### src/rtl/hsv_core_ctrl_flow_if.sv
// Control-flow sequencer bus: commit ctrl_* inputs, flush handshake, CSR trap/mret
// updates and interrupt/WFI signalling. master = sequencer side.
interface hsv_core_ctrl_flow_if;
  logic        ctrl_flush_begin;
  logic        ctrl_trap;
  logic [4:0]  ctrl_trap_cause;
  logic [31:0] ctrl_trap_value;
  logic        ctrl_mode_return;
  logic        ctrl_wait_irq;
  logic [31:0] ctrl_next_pc;
  logic        ctrl_begin_irq;
  logic        flush_req;
  logic [31:0] flush_target;
  logic        flush_ack;
  logic        irq_pending;
  logic [4:0]  irq_cause;
  logic        csr_mstatus_mie;
  logic [31:0] csr_mtvec;
  logic [31:0] csr_mepc;
  logic        trap_we;
  logic [31:0] trap_mcause;
  logic [31:0] trap_epc;
  logic [31:0] trap_tval;
  logic        mret_we;
  logic        wfi_active;

  modport master (
    input  ctrl_flush_begin, ctrl_trap, ctrl_trap_cause, ctrl_trap_value, ctrl_mode_return,
           ctrl_wait_irq, ctrl_next_pc, flush_ack, irq_pending, irq_cause, csr_mstatus_mie,
           csr_mtvec, csr_mepc,
    output ctrl_begin_irq, flush_req, flush_target, trap_we, trap_mcause, trap_epc, trap_tval,
           mret_we, wfi_active
  );

  modport slave (
    output ctrl_flush_begin, ctrl_trap, ctrl_trap_cause, ctrl_trap_value, ctrl_mode_return,
           ctrl_wait_irq, ctrl_next_pc, flush_ack, irq_pending, irq_cause, csr_mstatus_mie,
           csr_mtvec, csr_mepc,
    input  ctrl_begin_irq, flush_req, flush_target, trap_we, trap_mcause, trap_epc, trap_tval,
           mret_we, wfi_active
  );
endinterface

### src/rtl/hsv_core_ctrl_flow.sv
// Control-flow sequencer after commit: turns flush-class commits and interrupts into a
// pipeline flush handshake plus trap/mret CSR updates, and parks the core in WFI.
module hsv_core_ctrl_flow #(
  parameter logic [31:0] RESET_PC = 32'h0000_0000,
  parameter bit          VECTORED = 1'b1
) (
  input logic                  clk_core,
  input logic                  rst_core_n,
  hsv_core_ctrl_flow_if.master cf
);

  typedef enum logic [2:0] {RUN, DECIDE, IRQ, FLUSH_REQ, FLUSH_DROP, WFI} state_e;

  typedef struct packed {
    logic        trap_we;
    logic [31:0] mcause;
    logic [31:0] epc;
    logic [31:0] tval;
    logic        mret_we;
    logic        flush_req;
    logic [31:0] target;
    logic        wfi_active;
    logic        wfi_flag;
  } regs_t;

  state_e      state_q, state_d;
  regs_t       r_q, r_d;
  logic        begin_irq;
  logic [31:0] base, irq_target;

  // Vectored mode only affects interrupts; exceptions always land on the base.
  assign base       = {cf.csr_mtvec[31:2], 2'b00};
  assign irq_target = (VECTORED && (cf.csr_mtvec[1:0] == 2'b01))
                      ? base + {25'b0, cf.irq_cause, 2'b00} : base;

  always_ff @(posedge clk_core or negedge rst_core_n) begin
    if (!rst_core_n) begin
      state_q  <= RUN;
      r_q      <= '0;
      r_q.target <= RESET_PC;
    end else begin
      state_q <= state_d;
      r_q     <= r_d;
    end
  end

  always_comb begin
    state_d    = state_q;
    r_d        = r_q;
    r_d.trap_we = 1'b0;
    r_d.mret_we = 1'b0;
    begin_irq  = 1'b0;
    case (state_q)
      RUN: begin
        if (cf.ctrl_flush_begin) begin
          state_d = DECIDE;
        end else if (cf.irq_pending && cf.csr_mstatus_mie) begin
          begin_irq = 1'b1;
          state_d   = IRQ;
        end
      end
      DECIDE: begin
        r_d.flush_req = 1'b1;
        state_d       = FLUSH_REQ;
        if (cf.ctrl_trap) begin
          r_d.trap_we = 1'b1;
          r_d.mcause  = {27'b0, cf.ctrl_trap_cause};
          r_d.epc     = cf.ctrl_next_pc;
          r_d.tval    = cf.ctrl_trap_value;
          r_d.target  = base;
        end else if (cf.ctrl_mode_return) begin
          r_d.mret_we = 1'b1;
          r_d.target  = cf.csr_mepc;
        end else if (cf.ctrl_wait_irq) begin
          r_d.target   = cf.ctrl_next_pc;
          r_d.wfi_flag = 1'b1;
        end else begin
          r_d.target = cf.ctrl_next_pc;
        end
      end
      IRQ: begin
        r_d.trap_we   = 1'b1;
        r_d.mcause    = {1'b1, 26'b0, cf.irq_cause};
        r_d.epc       = cf.ctrl_next_pc;
        r_d.tval      = '0;
        r_d.target    = irq_target;
        r_d.flush_req = 1'b1;
        state_d       = FLUSH_REQ;
      end
      FLUSH_REQ: begin
        if (cf.flush_ack) begin
          r_d.flush_req = 1'b0;
          state_d       = FLUSH_DROP;
        end
      end
      FLUSH_DROP: begin
        // Commit reloads its pc from flush_target during this cycle.
        if (r_q.wfi_flag) begin
          r_d.wfi_flag = 1'b0;
          state_d      = WFI;
        end else begin
          state_d = RUN;
        end
      end
      WFI: begin
        if (cf.irq_pending) begin
          if (cf.csr_mstatus_mie) begin
            begin_irq = 1'b1;
            state_d   = IRQ;
          end else begin
            state_d = RUN;
          end
        end
      end
      default: state_d = RUN;
    endcase
    r_d.wfi_active = (state_d == WFI);
  end

  assign cf.ctrl_begin_irq = begin_irq;
  assign cf.flush_req      = r_q.flush_req;
  assign cf.flush_target   = r_q.target;
  assign cf.trap_we        = r_q.trap_we;
  assign cf.trap_mcause    = r_q.mcause;
  assign cf.trap_epc       = r_q.epc;
  assign cf.trap_tval      = r_q.tval;
  assign cf.mret_we        = r_q.mret_we;
  assign cf.wfi_active     = r_q.wfi_active;

  a_flush_only_in_run: assert property (@(posedge clk_core) disable iff (!rst_core_n)
    cf.ctrl_flush_begin |-> (state_q == RUN))
    else $error("ctrl_flush_begin outside RUN");

endmodule

### src/flat_wrapper.sv
// flat-port wrapper written by rule: the top's interface ports become plain ports
module hsv_core_ctrl_flow_flat 
#(
  parameter logic [31:0] RESET_PC = 32'h0000_0000,
  parameter bit          VECTORED = 1'b1
)
  (clk_core, rst_core_n, cf_ctrl_flush_begin, cf_ctrl_trap, cf_ctrl_trap_cause, cf_ctrl_trap_value, cf_ctrl_mode_return, cf_ctrl_wait_irq, cf_ctrl_next_pc, cf_flush_ack, cf_irq_pending, cf_irq_cause, cf_csr_mstatus_mie, cf_csr_mtvec, cf_csr_mepc, cf_ctrl_begin_irq, cf_flush_req, cf_flush_target, cf_trap_we, cf_trap_mcause, cf_trap_epc, cf_trap_tval, cf_mret_we, cf_wfi_active);
  hsv_core_ctrl_flow_if cf_i ();
  input logic clk_core;
  input logic rst_core_n;
  input wire logic [$bits(cf_i.ctrl_flush_begin)-1:0] cf_ctrl_flush_begin;
  input wire logic [$bits(cf_i.ctrl_trap)-1:0] cf_ctrl_trap;
  input wire logic [$bits(cf_i.ctrl_trap_cause)-1:0] cf_ctrl_trap_cause;
  input wire logic [$bits(cf_i.ctrl_trap_value)-1:0] cf_ctrl_trap_value;
  input wire logic [$bits(cf_i.ctrl_mode_return)-1:0] cf_ctrl_mode_return;
  input wire logic [$bits(cf_i.ctrl_wait_irq)-1:0] cf_ctrl_wait_irq;
  input wire logic [$bits(cf_i.ctrl_next_pc)-1:0] cf_ctrl_next_pc;
  input wire logic [$bits(cf_i.flush_ack)-1:0] cf_flush_ack;
  input wire logic [$bits(cf_i.irq_pending)-1:0] cf_irq_pending;
  input wire logic [$bits(cf_i.irq_cause)-1:0] cf_irq_cause;
  input wire logic [$bits(cf_i.csr_mstatus_mie)-1:0] cf_csr_mstatus_mie;
  input wire logic [$bits(cf_i.csr_mtvec)-1:0] cf_csr_mtvec;
  input wire logic [$bits(cf_i.csr_mepc)-1:0] cf_csr_mepc;
  output wire logic [$bits(cf_i.ctrl_begin_irq)-1:0] cf_ctrl_begin_irq;
  output wire logic [$bits(cf_i.flush_req)-1:0] cf_flush_req;
  output wire logic [$bits(cf_i.flush_target)-1:0] cf_flush_target;
  output wire logic [$bits(cf_i.trap_we)-1:0] cf_trap_we;
  output wire logic [$bits(cf_i.trap_mcause)-1:0] cf_trap_mcause;
  output wire logic [$bits(cf_i.trap_epc)-1:0] cf_trap_epc;
  output wire logic [$bits(cf_i.trap_tval)-1:0] cf_trap_tval;
  output wire logic [$bits(cf_i.mret_we)-1:0] cf_mret_we;
  output wire logic [$bits(cf_i.wfi_active)-1:0] cf_wfi_active;
  assign cf_i.ctrl_flush_begin = cf_ctrl_flush_begin;
  assign cf_i.ctrl_trap = cf_ctrl_trap;
  assign cf_i.ctrl_trap_cause = cf_ctrl_trap_cause;
  assign cf_i.ctrl_trap_value = cf_ctrl_trap_value;
  assign cf_i.ctrl_mode_return = cf_ctrl_mode_return;
  assign cf_i.ctrl_wait_irq = cf_ctrl_wait_irq;
  assign cf_i.ctrl_next_pc = cf_ctrl_next_pc;
  assign cf_i.flush_ack = cf_flush_ack;
  assign cf_i.irq_pending = cf_irq_pending;
  assign cf_i.irq_cause = cf_irq_cause;
  assign cf_i.csr_mstatus_mie = cf_csr_mstatus_mie;
  assign cf_i.csr_mtvec = cf_csr_mtvec;
  assign cf_i.csr_mepc = cf_csr_mepc;
  assign cf_ctrl_begin_irq = cf_i.ctrl_begin_irq;
  assign cf_flush_req = cf_i.flush_req;
  assign cf_flush_target = cf_i.flush_target;
  assign cf_trap_we = cf_i.trap_we;
  assign cf_trap_mcause = cf_i.trap_mcause;
  assign cf_trap_epc = cf_i.trap_epc;
  assign cf_trap_tval = cf_i.trap_tval;
  assign cf_mret_we = cf_i.mret_we;
  assign cf_wfi_active = cf_i.wfi_active;
  hsv_core_ctrl_flow #(.RESET_PC(RESET_PC), .VECTORED(VECTORED)) u_core (.clk_core(clk_core), .rst_core_n(rst_core_n), .cf(cf_i));
endmodule
### config.mk
export PLATFORM = ihp-sg13g2
export DESIGN_NAME = hsv_core_ctrl_flow_flat
export DESIGN_NICKNAME = d
export VERILOG_FILES = /design/src/rtl/hsv_core_ctrl_flow_if.sv /design/src/rtl/hsv_core_ctrl_flow.sv /design/src/flat_wrapper.sv
export SDC_FILE = /design/constraint.sdc
export NUM_CORES = 1
export LEC_CHECK = 0
export ABC_CLOCK_PERIOD_IN_PS = 1200
export BUFFER_PORTS_ARGS = -buffer_cell sg13g2_buf_2
export CORE_MARGIN = 20
export CORE_UTILIZATION = 52
export DETAILED_ROUTE_END_ITERATION = 7
export PLACE_DENSITY_LB_ADDON = 0.1
export SKIP_LAST_GASP = 1
export SYNTH_ARGS = -nofsm -noshare
export SYNTH_HDL_FRONTEND = slang
export SYNTH_SLANG_ARGS = --single-unit
### constraint.sdc
create_clock -name clk_core -period 1.2 [get_ports clk_core]
set_input_delay 0.12 -clock clk_core [delete_from_list [all_inputs] [get_ports clk_core]]
set_output_delay 0.12 -clock clk_core [all_outputs]
set_load 0.005 [all_outputs]
### ihp-sg13g2_excerpts/config.mk
# From ihp-sg13g2/config.mk (excerpt)
# The design's config.mk overrides what is set with ?=.
export DONT_USE_CELLS += \
sg13g2_lgcp_1 \
sg13g2_sighold \
sg13g2_slgcp_1 \
sg13g2_dfrbp_2
export IO_PLACER_V ?= Metal2
export IO_PLACER_H ?= Metal3
export MIN_ROUTING_LAYER    ?= Metal2
export MAX_ROUTING_LAYER    ?= Metal5
### ihp-sg13g2_excerpts/tech.lef
# From ihp-sg13g2/lef/sg13g2_tech.lef (excerpt)
LAYER Metal2
  TYPE ROUTING ;
  DIRECTION VERTICAL ;
  PITCH 0.48 ;
  WIDTH 0.20 ;
END Metal2
LAYER Metal3
  TYPE ROUTING ;
  DIRECTION HORIZONTAL ;
  PITCH 0.42 ;
  WIDTH 0.20 ;
END Metal3
LAYER Metal4
  TYPE ROUTING ;
  DIRECTION VERTICAL ;
  PITCH 0.48 ;
  WIDTH 0.20 ;
END Metal4
LAYER Metal5
  TYPE ROUTING ;
  DIRECTION HORIZONTAL ;
  PITCH 0.42 ;
  WIDTH 0.20 ;
END Metal5
# From ihp-sg13g2/lef/sg13g2_stdcell.lef (excerpt)
SITE CoreSite
  CLASS CORE ;
  SIZE 0.48 BY 3.78 ;
END CoreSite
### ihp-sg13g2_excerpts/setRC.tcl
# From ihp-sg13g2/setRC.tcl (excerpt)
# Resistance in kohm and capacitance in pF, per um of wire. Final timing uses extracted values instead.
set_layer_rc -layer Metal2 -resistance 2.53519E-03 -capacitance 1.69121E-04
set_layer_rc -layer Metal3 -resistance 1.54329E-03 -capacitance 1.82832E-04
set_layer_rc -layer Metal4 -resistance 6.31424E-04 -capacitance 1.66454E-04
set_layer_rc -layer Metal5 -resistance 6.84051E-04 -capacitance 8.57431E-05
set_wire_rc -signal -resistance 2.07259E-03 -capacitance 1.73072E-04
set_wire_rc -clock -resistance 2.48603E-03 -capacitance 1.44812E-04
### ihp-sg13g2_excerpts/cells.lib
/* Excerpt of the cell library that the flow read, with its values unchanged. It holds, for a
   selection of cell families, the type with the most total area after synthesis of the first run.
   Some cells of the worst setup path after synthesis of the first run are included. Some of that
   path's arcs have their delay table, with only the index points near the path's slews and loads.
   Where several tables fit an arc's edges, the slowest sets its delay; tables that set no delay on
   this path are left out. The other tables are samples, cut to their first index points. Everything
   else is left out. */
/* ihp-sg13g2/lib/sg13g2_stdcell_typ_1p20V_25C.lib */
library (sg13g2_stdcell_typ_1p20V_25C) {
  delay_model : table_lookup;
  capacitive_load_unit (1,pf);
  leakage_power_unit : "1pW";
  time_unit : "1ns";
  voltage_unit : "1V";
  nom_temperature : 25;
  nom_voltage : 1.2;
  operating_conditions (sg13g2_stdcell_typ_1p20V_25C) {
    process : 1;
    temperature : 25;
    voltage : 1.2;
  }
  power_lut_template (POWER_7x7ds1) {
    variable_1 : input_transition_time;
    variable_2 : total_output_net_capacitance;
  }
  lu_table_template (TIMING_DELAY_7x7ds1) {
    variable_1 : input_net_transition;
    variable_2 : total_output_net_capacitance;
  }
  power_lut_template (passive_POWER_7x1ds1) {
    variable_1 : input_transition_time;
  }
  cell (sg13g2_buf_1) {
    area : 7.2576;
    cell_leakage_power : 110.317;
    pin (X) {
      direction : "output";
      function : "A";
      max_capacitance : 0.3;
    }
    pin (A) {
      direction : "input";
      capacitance : 0.00226339;
    }
  }
  cell (sg13g2_buf_2) {
    area : 9.072;
    pin (X) {
      direction : "output";
      function : "A";
      max_capacitance : 0.6;
      timing () {
        related_pin : "A";
        timing_sense : positive_unate;
        timing_type : combinational;
        cell_rise (TIMING_DELAY_7x7ds1) {
          index_1 ("0.0186, 0.0966, 0.174");
          index_2 ("0.001, 0.0468, 0.078, 0.1296");
          values ( \
            "0.0560683, 0.126202, 0.169967, 0.241918", \
            "0.0935084, 0.164723, 0.20844, 0.280341", \
            "0.117733, 0.190429, 0.234213, 0.306203" \
          );
        }
        cell_fall (TIMING_DELAY_7x7ds1) {
          index_1 ("0.0186, 0.0966");
          index_2 ("0.001, 0.0468");
          values ( \
            "0.0610477, 0.122568", \
            "0.0973287, 0.160149" \
          );
        }
      }
    }
    pin (A) {
      direction : "input";
      capacitance : 0.00261926;
    }
  }
  cell (sg13g2_dfrbpq_1) {
    area : 48.9888;
    cell_leakage_power : 510.516;
    pin (Q) {
      direction : "output";
      function : "IQ";
      max_capacitance : 0.3;
      timing () {
        related_pin : "CLK";
        timing_sense : non_unate;
        timing_type : rising_edge;
        cell_rise (TIMING_DELAY_7x7ds1) {
          index_1 ("0.0186, 0.0966");
          index_2 ("0.001, 0.0234");
          values ( \
            "0.156312, 0.221556", \
            "0.193883, 0.259702" \
          );
        }
      }
    }
    pin (CLK) {
      direction : "input";
      capacitance : 0.00276968;
      internal_power () {
        rise_power (passive_POWER_7x1ds1) {
          index_1 ("0.0186, 0.0966");
          values ( \
            "0.0110468, 0.0106605" \
          );
        }
      }
    }
    pin (D) {
      direction : "input";
      capacitance : 0.00141962;
    }
    pin (RESET_B) {
      direction : "input";
      capacitance : 0.00508666;
    }
    ff (IQ,IQN) {
      clear : "RESET_B'";
      clocked_on : "CLK";
      next_state : "D";
    }
  }
  cell (sg13g2_inv_1) {
    area : 5.4432;
    pin (Y) {
      direction : "output";
      function : "!(A)";
      max_capacitance : 0.3;
      timing () {
        related_pin : "A";
        timing_sense : negative_unate;
        timing_type : combinational;
        cell_fall (TIMING_DELAY_7x7ds1) {
          index_1 ("0.0186, 0.0966");
          index_2 ("0.001, 0.0234");
          values ( \
            "0.0198838, 0.0721482", \
            "0.0396842, 0.11785" \
          );
        }
      }
    }
    pin (A) {
      direction : "input";
      capacitance : 0.00286745;
    }
  }
  cell (sg13g2_mux2_1) {
    area : 18.144;
    cell_leakage_power : 246.339;
    pin (X) {
      direction : "output";
      function : "(!S*A0)+(S*A1)";
      max_capacitance : 0.3;
      timing () {
        related_pin : "S";
        timing_sense : negative_unate;
        timing_type : combinational;
        when : "(A0 * !A1)";
        cell_fall (TIMING_DELAY_7x7ds1) {
          index_1 ("0.0966, 0.174, 0.3294");
          index_2 ("0.001, 0.0234, 0.039");
          values ( \
            "0.171992, 0.237997, 0.274246", \
            "0.193266, 0.259153, 0.295551", \
            "0.223782, 0.289763, 0.326061" \
          );
        }
      }
      internal_power () {
        related_pin : "S";
        rise_power (POWER_7x7ds1) {
          index_1 ("0.0186, 0.0966, 0.174");
          index_2 ("0.001, 0.0234, 0.039");
          values ( \
            "0.00907677, 0.00945737, 0.00948487", \
            "0.00898543, 0.00934673, 0.00940513", \
            "0.00895423, 0.00924473, 0.00930633" \
          );
        }
      }
    }
    pin (A0) {
      direction : "input";
      capacitance : 0.00278055;
    }
    pin (A1) {
      direction : "input";
      capacitance : 0.00288461;
    }
    pin (S) {
      direction : "input";
      capacitance : 0.00505031;
    }
  }
  cell (sg13g2_nand2_1) {
    area : 7.2576;
    pin (Y) {
      direction : "output";
      function : "!(A*B)";
      max_capacitance : 0.3;
      timing () {
        related_pin : "A";
        timing_sense : negative_unate;
        timing_type : combinational;
        cell_rise (TIMING_DELAY_7x7ds1) {
          index_1 ("0.0186, 0.0966, 0.174");
          index_2 ("0.001, 0.0234");
          values ( \
            "0.022718, 0.0868603", \
            "0.0437056, 0.129513", \
            "0.0541793, 0.163308" \
          );
        }
      }
    }
    pin (A) {
      direction : "input";
      capacitance : 0.00288593;
    }
    pin (B) {
      direction : "input";
      capacitance : 0.00297812;
    }
  }
  cell (sg13g2_o21ai_1) {
    area : 9.072;
    cell_leakage_power : 126.64;
    pin (Y) {
      direction : "output";
      function : "!((A1+A2)*B1)";
      max_capacitance : 0.3;
    }
    pin (A1) {
      direction : "input";
      capacitance : 0.00337155;
    }
    pin (A2) {
      direction : "input";
      capacitance : 0.0033406;
    }
    pin (B1) {
      direction : "input";
      capacitance : 0.00320963;
    }
  }
  cell (sg13g2_or3_1) {
    area : 12.7008;
    pin (X) {
      direction : "output";
      function : "(A+B+C)";
      max_capacitance : 0.3;
      timing () {
        related_pin : "B";
        timing_sense : positive_unate;
        timing_type : combinational;
        cell_fall (TIMING_DELAY_7x7ds1) {
          index_1 ("0.0186, 0.0966");
          index_2 ("0.001, 0.0234");
          values ( \
            "0.128107, 0.203094", \
            "0.156272, 0.231527" \
          );
        }
      }
    }
    pin (A) {
      direction : "input";
      capacitance : 0.00259423;
    }
    pin (B) {
      direction : "input";
      capacitance : 0.00252763;
    }
    pin (C) {
      direction : "input";
      capacitance : 0.00240308;
    }
  }
}
# The excerpt's cells in the synthesized netlist of the first run
[synth_cells_by_type]
columns = ["lib_cell", "n", "total_area_um2"]
rows = [
  ["dfrbpq_1", 110, 5388.8],
  ["mux2_1", 74, 1342.7],
  ["buf_1", 149, 1081.4],
  ["o21ai_1", 88, 798.3],
  ["nand2_1", 65, 471.7],
  ["inv_1", 57, 310.3],
  ["buf_2", 18, 163.3],
  ["or3_1", 1, 12.7],
  ["types not in the excerpt (28)", 247, 2701.3],
  ["all cells", 809, 12270.4],
]

# Cell delays on the worst setup path before layout of the first run
# OpenSTA, ideal clock, no wires.
[synth_path_start]
path_type = "reg2reg"
launch_clock_arrival_ns = 0.0000
[synth_path_arcs]
columns = ["lib_cell", "pins", "edge_in_out", "input_slew_ns", "output_load_pF", "cell_delay_ns", "out_arrival_ns"]
rows = [
  ["dfrbpq_1", "CLK->Q", "rise->rise", 0.0000, 0.0027, 0.1522, 0.1522],
  ["buf_2", "A->X", "rise->rise", 0.0235, 0.0204, 0.0882, 0.2404],
  ["inv_1", "A->Y", "rise->fall", 0.0528, 0.0111, 0.0572, 0.2976],
  ["or3_1", "B->X", "fall->fall", 0.0458, 0.0026, 0.1432, 0.4408],
  ["buf_2", "A->X", "fall->fall", 0.0331, 0.0150, 0.0867, 0.5275],
  ["nand2_1", "A->Y", "fall->rise", 0.0364, 0.0137, 0.0667, 0.5942],
  ["buf_2", "A->X", "rise->rise", 0.0708, 0.0510, 0.1578, 0.7520],
  ["mux2_1", "S->X", "rise->fall", 0.1128, 0.0014, 0.1777, 0.9297],
]
[synth_capture]
t_arrival_ns = 0.9297
required_ns = 1.0784
slack_ns = 0.1486

==> results of run 1 <==
power groups by stage:
stage	combinational, W	sequential, W	clock (W)
floorplan	0.00367	0.00761	0
global placement	0.00537	0.00779	0
detailed placement	0.00547	0.00785	0
CTS	0.00560	0.00781	0.00307
global route	0.00617	0.00793	0.00321
finish	0.00562	0.00783	0.00303
worst reg2reg max path, stage by stage, from the launching register on:
cell	delay [ns]
dfrbpq_1	0.19
inv_1	0.06
or3_1	0.17
buf_2	0.13
buf_2	0.14
buf_1	0.14
o21ai_1	0.13
final timing paths:
path / startpoint / to / cells after the start
worst max register to register: u_core.state_q[1] / u_core.cf.flush_target[11] / 6
min in group asynchronous: rst_core_n / u_core.cf.trap_tval[16] / 2
worst max-delay path: u_core.state_q[0] / cf_ctrl_begin_irq / 5
worst min register to register: u_core.cf.trap_tval[19] / u_core.cf.trap_tval[19] / 2
worst min-delay path: cf_ctrl_next_pc[14] / u_core.cf.trap_epc[14] / 2
max in group asynchronous: rst_core_n / u_core.cf.trap_epc[26] / 3
stage by stage:
step	worst slack [ns]	TNS [ns]
floorplan	0.1486	0
global placement	-0.06054	-0.5153
detailed placement	-0.09302	-0.9084
CTS	0.01441	0
global route	-0.007363	-0.007363
finish	0.06708	0
sequential cells by signal, indices dropped and copies added (netlist names):
name,cells
u_core.cf.flush_req,1
u_core.cf.mret_we,1
u_core.cf.trap_epc,32
u_core.cf.flush_target,32
u_core.cf.trap_tval,32
u_core.state_q,3
u_core.cf.wfi_active,1
u_core.r_q,1
u_core.cf.trap_mcause,6
u_core.cf.trap_we,1
cell families (layout without fill, tap and decap cells):
kind of cell              after synthesis  after routing  share of synthesized area
buffers and inverters                 240            487                     0.1488
and+or+nand+nor                       211            211                     0.1545
AOI/OAI and AO/OA                     144            144                     0.1132
DFF                                   110            110                     0.4392
muxes                                  74             74                     0.1094
xor gates and xnor gates               29             29                    0.03431
other                                   1             26                  0.0005915
placed cells by master (no fill, tap or decap), types with 6 or more instances in the layout:
master,count
a21oi_1,33
a221oi_1,6
a22oi_1,9
and2_1,19
buf_1,71
buf_16,16
buf_2,282
buf_4,14
dfrbpq_1,110
dlygate4sd3_1,40
inv_1,59
mux2_1,74
nand2_1,65
nand3_1,38
nor2_1,28
nor2b_1,6
nor3_1,17
nor3_2,6
nor4_1,7
nor4_2,6
o21ai_1,88
tielo,26
xnor2_1,26
layout make-up:
type | count | area [um^2] | area share
Sequential cell | 110 | 5389 | 0.3427
Multi-Input combinational cell | 458 | 5068 | 0.3223
Timing Repair Buffer | 410 | 4001 | 0.2544
Clock buffer | 17 | 749.3 | 0.04766
Inverter | 58 | 317.5 | 0.02019
Tie cell | 26 | 188.7 | 0.01200
Clock inverter | 2 | 10.89 | 0.0006924
timing repair:
action / CTS / global route
hold endpoints to repair: 32 / 8
pin swaps: 0 / 1
endpoints found under the setup margin: 1 / 9
cloned: 0 / 0
gates resized for setup: 4 / 5
hold buffers: 32 / 8
per-layer routing:
layer,GRT usage,up-vias,part of all wire
Metal1,-,3180,-
Metal2,0.2732,2822,0.51
Metal3,0.1904,111,0.47
Metal4,0,0,0.020
Metal5,0,-,0
==> flow_metrics.py, run 1 <==
metrics = {
    "sta": {
        "period_minus_slack_ns": 1.133,
        "hold_violations": 0,
        "skew_ns": 0.001884,
        "fanout_violations": 1,
        "relSlewSlack": 0.8702,
        "tightest_slew_ns": 0.3255,
        "max_freq_mhz": 882.7,
        "fin_crit_sh": 0.9441,
        "rsz0062_at_grt": "yes",
        "finalSetupViolCount": 0,
        "slew_violations": 0,
        "holdWs_ns": 0.02108,
    },
    "logic_synthesis": {
        "synth_commonest_cells": "buf_1, dfrbpq_1, o21ai_1",
        "ys_ff_latch": 110,
        "synthTopCellsByArea": "dfrbpq_1, mux2_1, buf_1",
        "synth-main-ff-cell": "dfrbpq_1",
        "ys_types": 36,
        "yosysMostFrequentCell": "buf_1",
        "synth_top_area_share": 0.4392,
        "synth_top_area_cell": "dfrbpq_1",
        "yosysSeqAreaShare": 0.4392,
        "ys_warn_count": 1,
        "synth_area_um2": 12270,
        "avgSynthCellArea_um2": 15.17,
        "synth_cells": 809,
    },
    "outcome": {
        "violations": "max-fanout violations",
        "status": "complete, but fails checks",
    },
    "clock_network": {
        "clk_pin_slew_worst_paths_ns": 0.03,
        "htree_levels": 4,
        "cts_setup_buffers": 0,
        "cts.sinks": 110,
        "insertion_delay_ns": 0.30,
        "cts_made_buffers": 17,
        "clockRootBuffer": "buf_8",
        "cts_tree": "built",
        "clockBufferDepth": 2,
    },
    "placed_design": {
        "place.gp.congestion": 0.6083,
        "placedCellCount": 1022,
        "io_buffers": 253,
        "placed_area_um2": 14270,
        "hpwl_um": 26520,
    },
    "pwr": {
        "powerDensity_nw_per_um2": 1048,
        "swShare": 0.2553,
        "power.total_w": 0.01648,
        "power.switching_w": 0.004207,
        "p_comb_frac": 0.341,
        "p_int_w": 0.01227,
        "irDropWorstVdd_uv": 14420,
        "p_seq_frac": 0.475,
        "p_leak_nw": 552.6,
        "power.share.clock": 0.184,
    },
    "detailed_routing": {
        "wl_metal2_um": 16520,
        "dr_wl_metal3_um": 15320,
        "routed-wl-metal4_um": 655,
        "drt_iter0_markers": 309,
        "routed_wl_um": 32490,
        "viasPerCell": 5.655,
        "wl_per_cell_um": 30.06,
        "drc": 0,
        "num_vias": 6113,
        "postRouteAntennaNets": 0,
        "first_pass_iters": 5,
    },
    "worst_setup_path": {
        "cp_cell_sequence": "buf_4, nor3_2, a21oi_1, nor3_2, buf_2",
        "critPathCaptureType": "output port",
        "cp.required_ns": 1.08,
        "crit_fanout": 8,
        "critPathBufInv": 2,
        "critPathKind": "flip-flop to output port",
        "reg2reg_slack_ns": 0.09,
        "crit_path_frequent_cell": "nor3_2",
        "slowest_stage": "dfrbpq_1",
        "critPathLaunchType": "flip-flop",
        "cp_top_family": "buffers and inverters",
        "worstPathArrival_ns": 1.01,
        "crit_path_max_incr_delay_ns": 0.21,
    },
    "floorplan": {
        "taps": 0,
        "dieArea_um2": 37490,
        "ioPinCount": 280,
        "fp.coreArea_um2": 22570,
        "die_w_um": 193.6,
        "die_y_um": 193.6,
        "fp-row-count": 39,
        "initial_core_util": 0.5436,
    },
    "job": {
        "maxCapViolations": 0,
    },
    "layout": {
        "antenna_cells": 0,
        "layout.cells.non_filler": 1081,
        "area_delta_synth_final_pct": 28.14,
        "drive_gt1_frac": 0.3099,
        "fin_area_um2": 15720,
        "fillers": 1069,
        "final_util": 0.6966,
        "nets": 1228,
    },
    "hold_path": {
        "min_path_type": "input port to flip-flop",
    },
    "grt": {
        "grt_max_degree": 17,
        "grt.overflow.total": 0,
        "grt_usage": 0.1138,
        "grt_first_pass_wirelength_um": 47220,
        "antenna_found_initial": 0,
        "grt_pass1_vias": 6490,
    },
}
Power figures use the tool's default switching activity.
==> run 2: changes to the inputs <==
--- a/config.mk
+++ b/config.mk
@@ -7,11 +7,12 @@
 export LEC_CHECK = 0
 export ABC_CLOCK_PERIOD_IN_PS = 1200
 export BUFFER_PORTS_ARGS = -buffer_cell sg13g2_buf_2
+export CELL_PAD_IN_SITES_DETAIL_PLACEMENT = 0
+export CELL_PAD_IN_SITES_GLOBAL_PLACEMENT = 1
 export CORE_MARGIN = 20
-export CORE_UTILIZATION = 52
+export CORE_UTILIZATION = 39
 export DETAILED_ROUTE_END_ITERATION = 7
 export PLACE_DENSITY_LB_ADDON = 0.1
-export SKIP_LAST_GASP = 1
 export SYNTH_ARGS = -nofsm -noshare
 export SYNTH_HDL_FRONTEND = slang
 export SYNTH_SLANG_ARGS = --single-unit
==> run 2 against run 1 <==
Against the previous run: utilization is 17 points lower; the run still ends with max-fanout violations unresolved; hold slack lost 0.0094 ns; largest power group unchanged; cell count up 2.5%; critical path depth did not move; sequential power barely moved; via count up 1.5%; global-route usage shrank 1.9 points; clock power is 2% higher; die area up 26%; design area increased by 2.7%; register-to-register slack improved by 0.03 ns; critical path type unchanged; wire length is 3.8% higher.
==> flow_metrics.py, run 2 (synthesis results as in run 1) <==
metrics = {
    "outcome": {
        "status": "complete, but fails checks",
        "violations": "max-fanout violations",
    },
    "detailed_routing": {
        "viasPerCell": 5.597,
        "drt_iter0_markers": 208,
        "drc": 0,
        "routed_wl_um": 33740,
        "num_vias": 6202,
        "postRouteAntennaNets": 0,
        "wl_per_cell_um": 30.45,
        "first_pass_iters": 6,
    },
    "job": {
        "maxCapViolations": 0,
    },
    "grt": {
        "use_metal2": 0.2109,
        "antenna_found_initial": 0,
        "grt_usage": 0.09482,
        "grt.overflow.total": 0,
        "grt_use_metal3": 0.1719,
        "grtUsagemetal4": 0,
        "busiest_layer": "Metal2",
        "grt_first_pass_wirelength_um": 50220,
        "grt_max_degree": 17,
        "grt_pass1_vias": 6758,
    },
    "pwr": {
        "powerDensity_nw_per_um2": 1024,
        "irDropWorstVdd_uv": 22440,
        "p_leak_nw": 1038,
        "power.total_w": 0.01653,
    },
    "floorplan": {
        "fp.coreArea_um2": 30800,
        "ioPinCount": 280,
        "die_w_um": 217.4,
        "taps": 0,
        "die_y_um": 217.4,
        "fp-row-count": 46,
        "dieArea_um2": 47250,
        "initial_core_util": 0.3984,
    },
    "sta": {
        "finalSetupViolCount": 0,
        "relSlewSlack": 0.8692,
        "rsz0062_at_grt": "no",
        "slew_violations": 0,
        "tns_ns": 0,
        "fanout_violations": 1,
        "max_freq_mhz": 901.9,
        "tightest_slew_ns": 0.3278,
        "skew_ns": 0.003204,
        "fin_crit_sh": 0.9240,
        "period_minus_slack_ns": 1.109,
        "hold_violations": 0,
    },
    "worst_setup_path": {
        "critPathCaptureType": "output port",
        "crit_fanout": 6,
        "critPathKind": "flip-flop to output port",
        "critPathLaunchType": "flip-flop",
        "worstPathArrival_ns": 0.99,
        "cp.required_ns": 1.08,
    },
    "placed_design": {
        "place.gp.congestion": 0.5778,
        "hpwl_um": 27840,
        "placedCellCount": 1035,
        "io_buffers": 253,
    },
    "layout": {
        "fillers": 1738,
        "area_delta_synth_final_pct": 31.55,
        "nets": 1255,
        "layout.cells.non_filler": 1108,
        "antenna_cells": 0,
        "drive_gt1_frac": 0.3069,
        "layout_commonest_cell": "buf_2",
        "final_cell_mix": "buf_2, dfrbpq_1, o21ai_1",
    },
    "clock_network": {
        "clockRootBuffer": "buf_8",
        "cts_made_buffers": 17,
        "cts.sinks": 110,
        "clockBufferDepth": 2,
        "clk_pin_slew_worst_paths_ns": 0.03,
        "htree_levels": 4,
        "insertion_delay_ns": 0.30,
        "cts_tree": "built",
    },
    "hold_path": {
        "min_path_type": "input port to flip-flop",
    },
}
## run 2: changes by cell type in the layout (fill, tap and decap cells not counted), moves of 2 or more
cell	before	now
buf_1	71	82
buf_4	14	17
dlygate4sd3_1	40	53
buf_8	4	10
buf_2	282	276
dfrbpq_2	0	2
dfrbpq_1	110	108
## run 2: critical path: stages (launching register included)
cell	delay, ns
dfrbpq_2	0.20
buf_2	0.11
nor3_1	0.10
a21oi_1	0.06
nor3_2	0.12
buf_2	0.11
## run 2: repair_timing
| item | CTS | global route |
|---|---|---|
| endpoints found under the setup margin | 1 | 65 |
| cloned | 0 | 0 |
| hold buffers | 50 | 3 |
| gates resized for setup | 2 | 8 |
| hold endpoints to repair | 50 | 3 |
| setup buffers | 0 | 1 |
| pin swaps | 0 | 1 |
## run 2: stage by stage
step	cell area [um^2]	hold slack, ns	util	worst slack (ns)
after floorplan	12450	0.2170	-	0.1486
after global placement	14460	0.2762	0.4697	-0.07944
after detailed placement	14480	0.2796	0.4701	-0.1051
after CTS	16060	0.0001625	0.5216	0.03206
after global routing	16140	0.002621	0.5242	0.005633
final	16140	0.01168	0.5242	0.09120
## run 2: area by class of cell
cell class / instances / area (um^2) / area share
Timing Repair Buffer: 437 / 4424 / 0.2740
Clock inverter: 2 / 10.89 / 0.0006744
Clock buffer: 17 / 749.3 / 0.04642
Sequential cell: 110 / 5392 / 0.3340
Multi-Input combinational cell: 458 / 5059 / 0.3134
Inverter: 58 / 319.3 / 0.01978
Tie cell: 26 / 188.7 / 0.01169
## run 2: routing by layer
metal / wire length, um / part of all wire
Metal5: 0 / 0
Metal4: 391 / 0.012
Metal3: 16950 / 0.50
Metal2: 16390 / 0.49
## run 2: final timing paths
path,startpoint,end,slack [ns],cells past startpoint
setup / recovery,u_core.state_q[2],cf_ctrl_begin_irq,0.09,5
hold / removal,cf_ctrl_trap_value[21],u_core.cf.trap_tval[21],0.01,3
setup reg to reg,u_core.state_q[1],u_core.cf.flush_target[17],0.12,7
hold reg to reg,u_core.cf.trap_tval[18],u_core.cf.trap_tval[18],0.29,2
max in group asynchronous,rst_core_n,u_core.cf.trap_tval[21],0.60,5
min in group asynchronous,rst_core_n,u_core.cf.flush_target[11],0.07,1
## run 2: report_power, final
group	switching, W	total (W)	internal [W]
sequential	0.000547	0.00782	0.00727
combinational	0.00261	0.00562	0.00302
clock	0.00108	0.00309	0.00200
total	0.00424	0.0165	0.0123
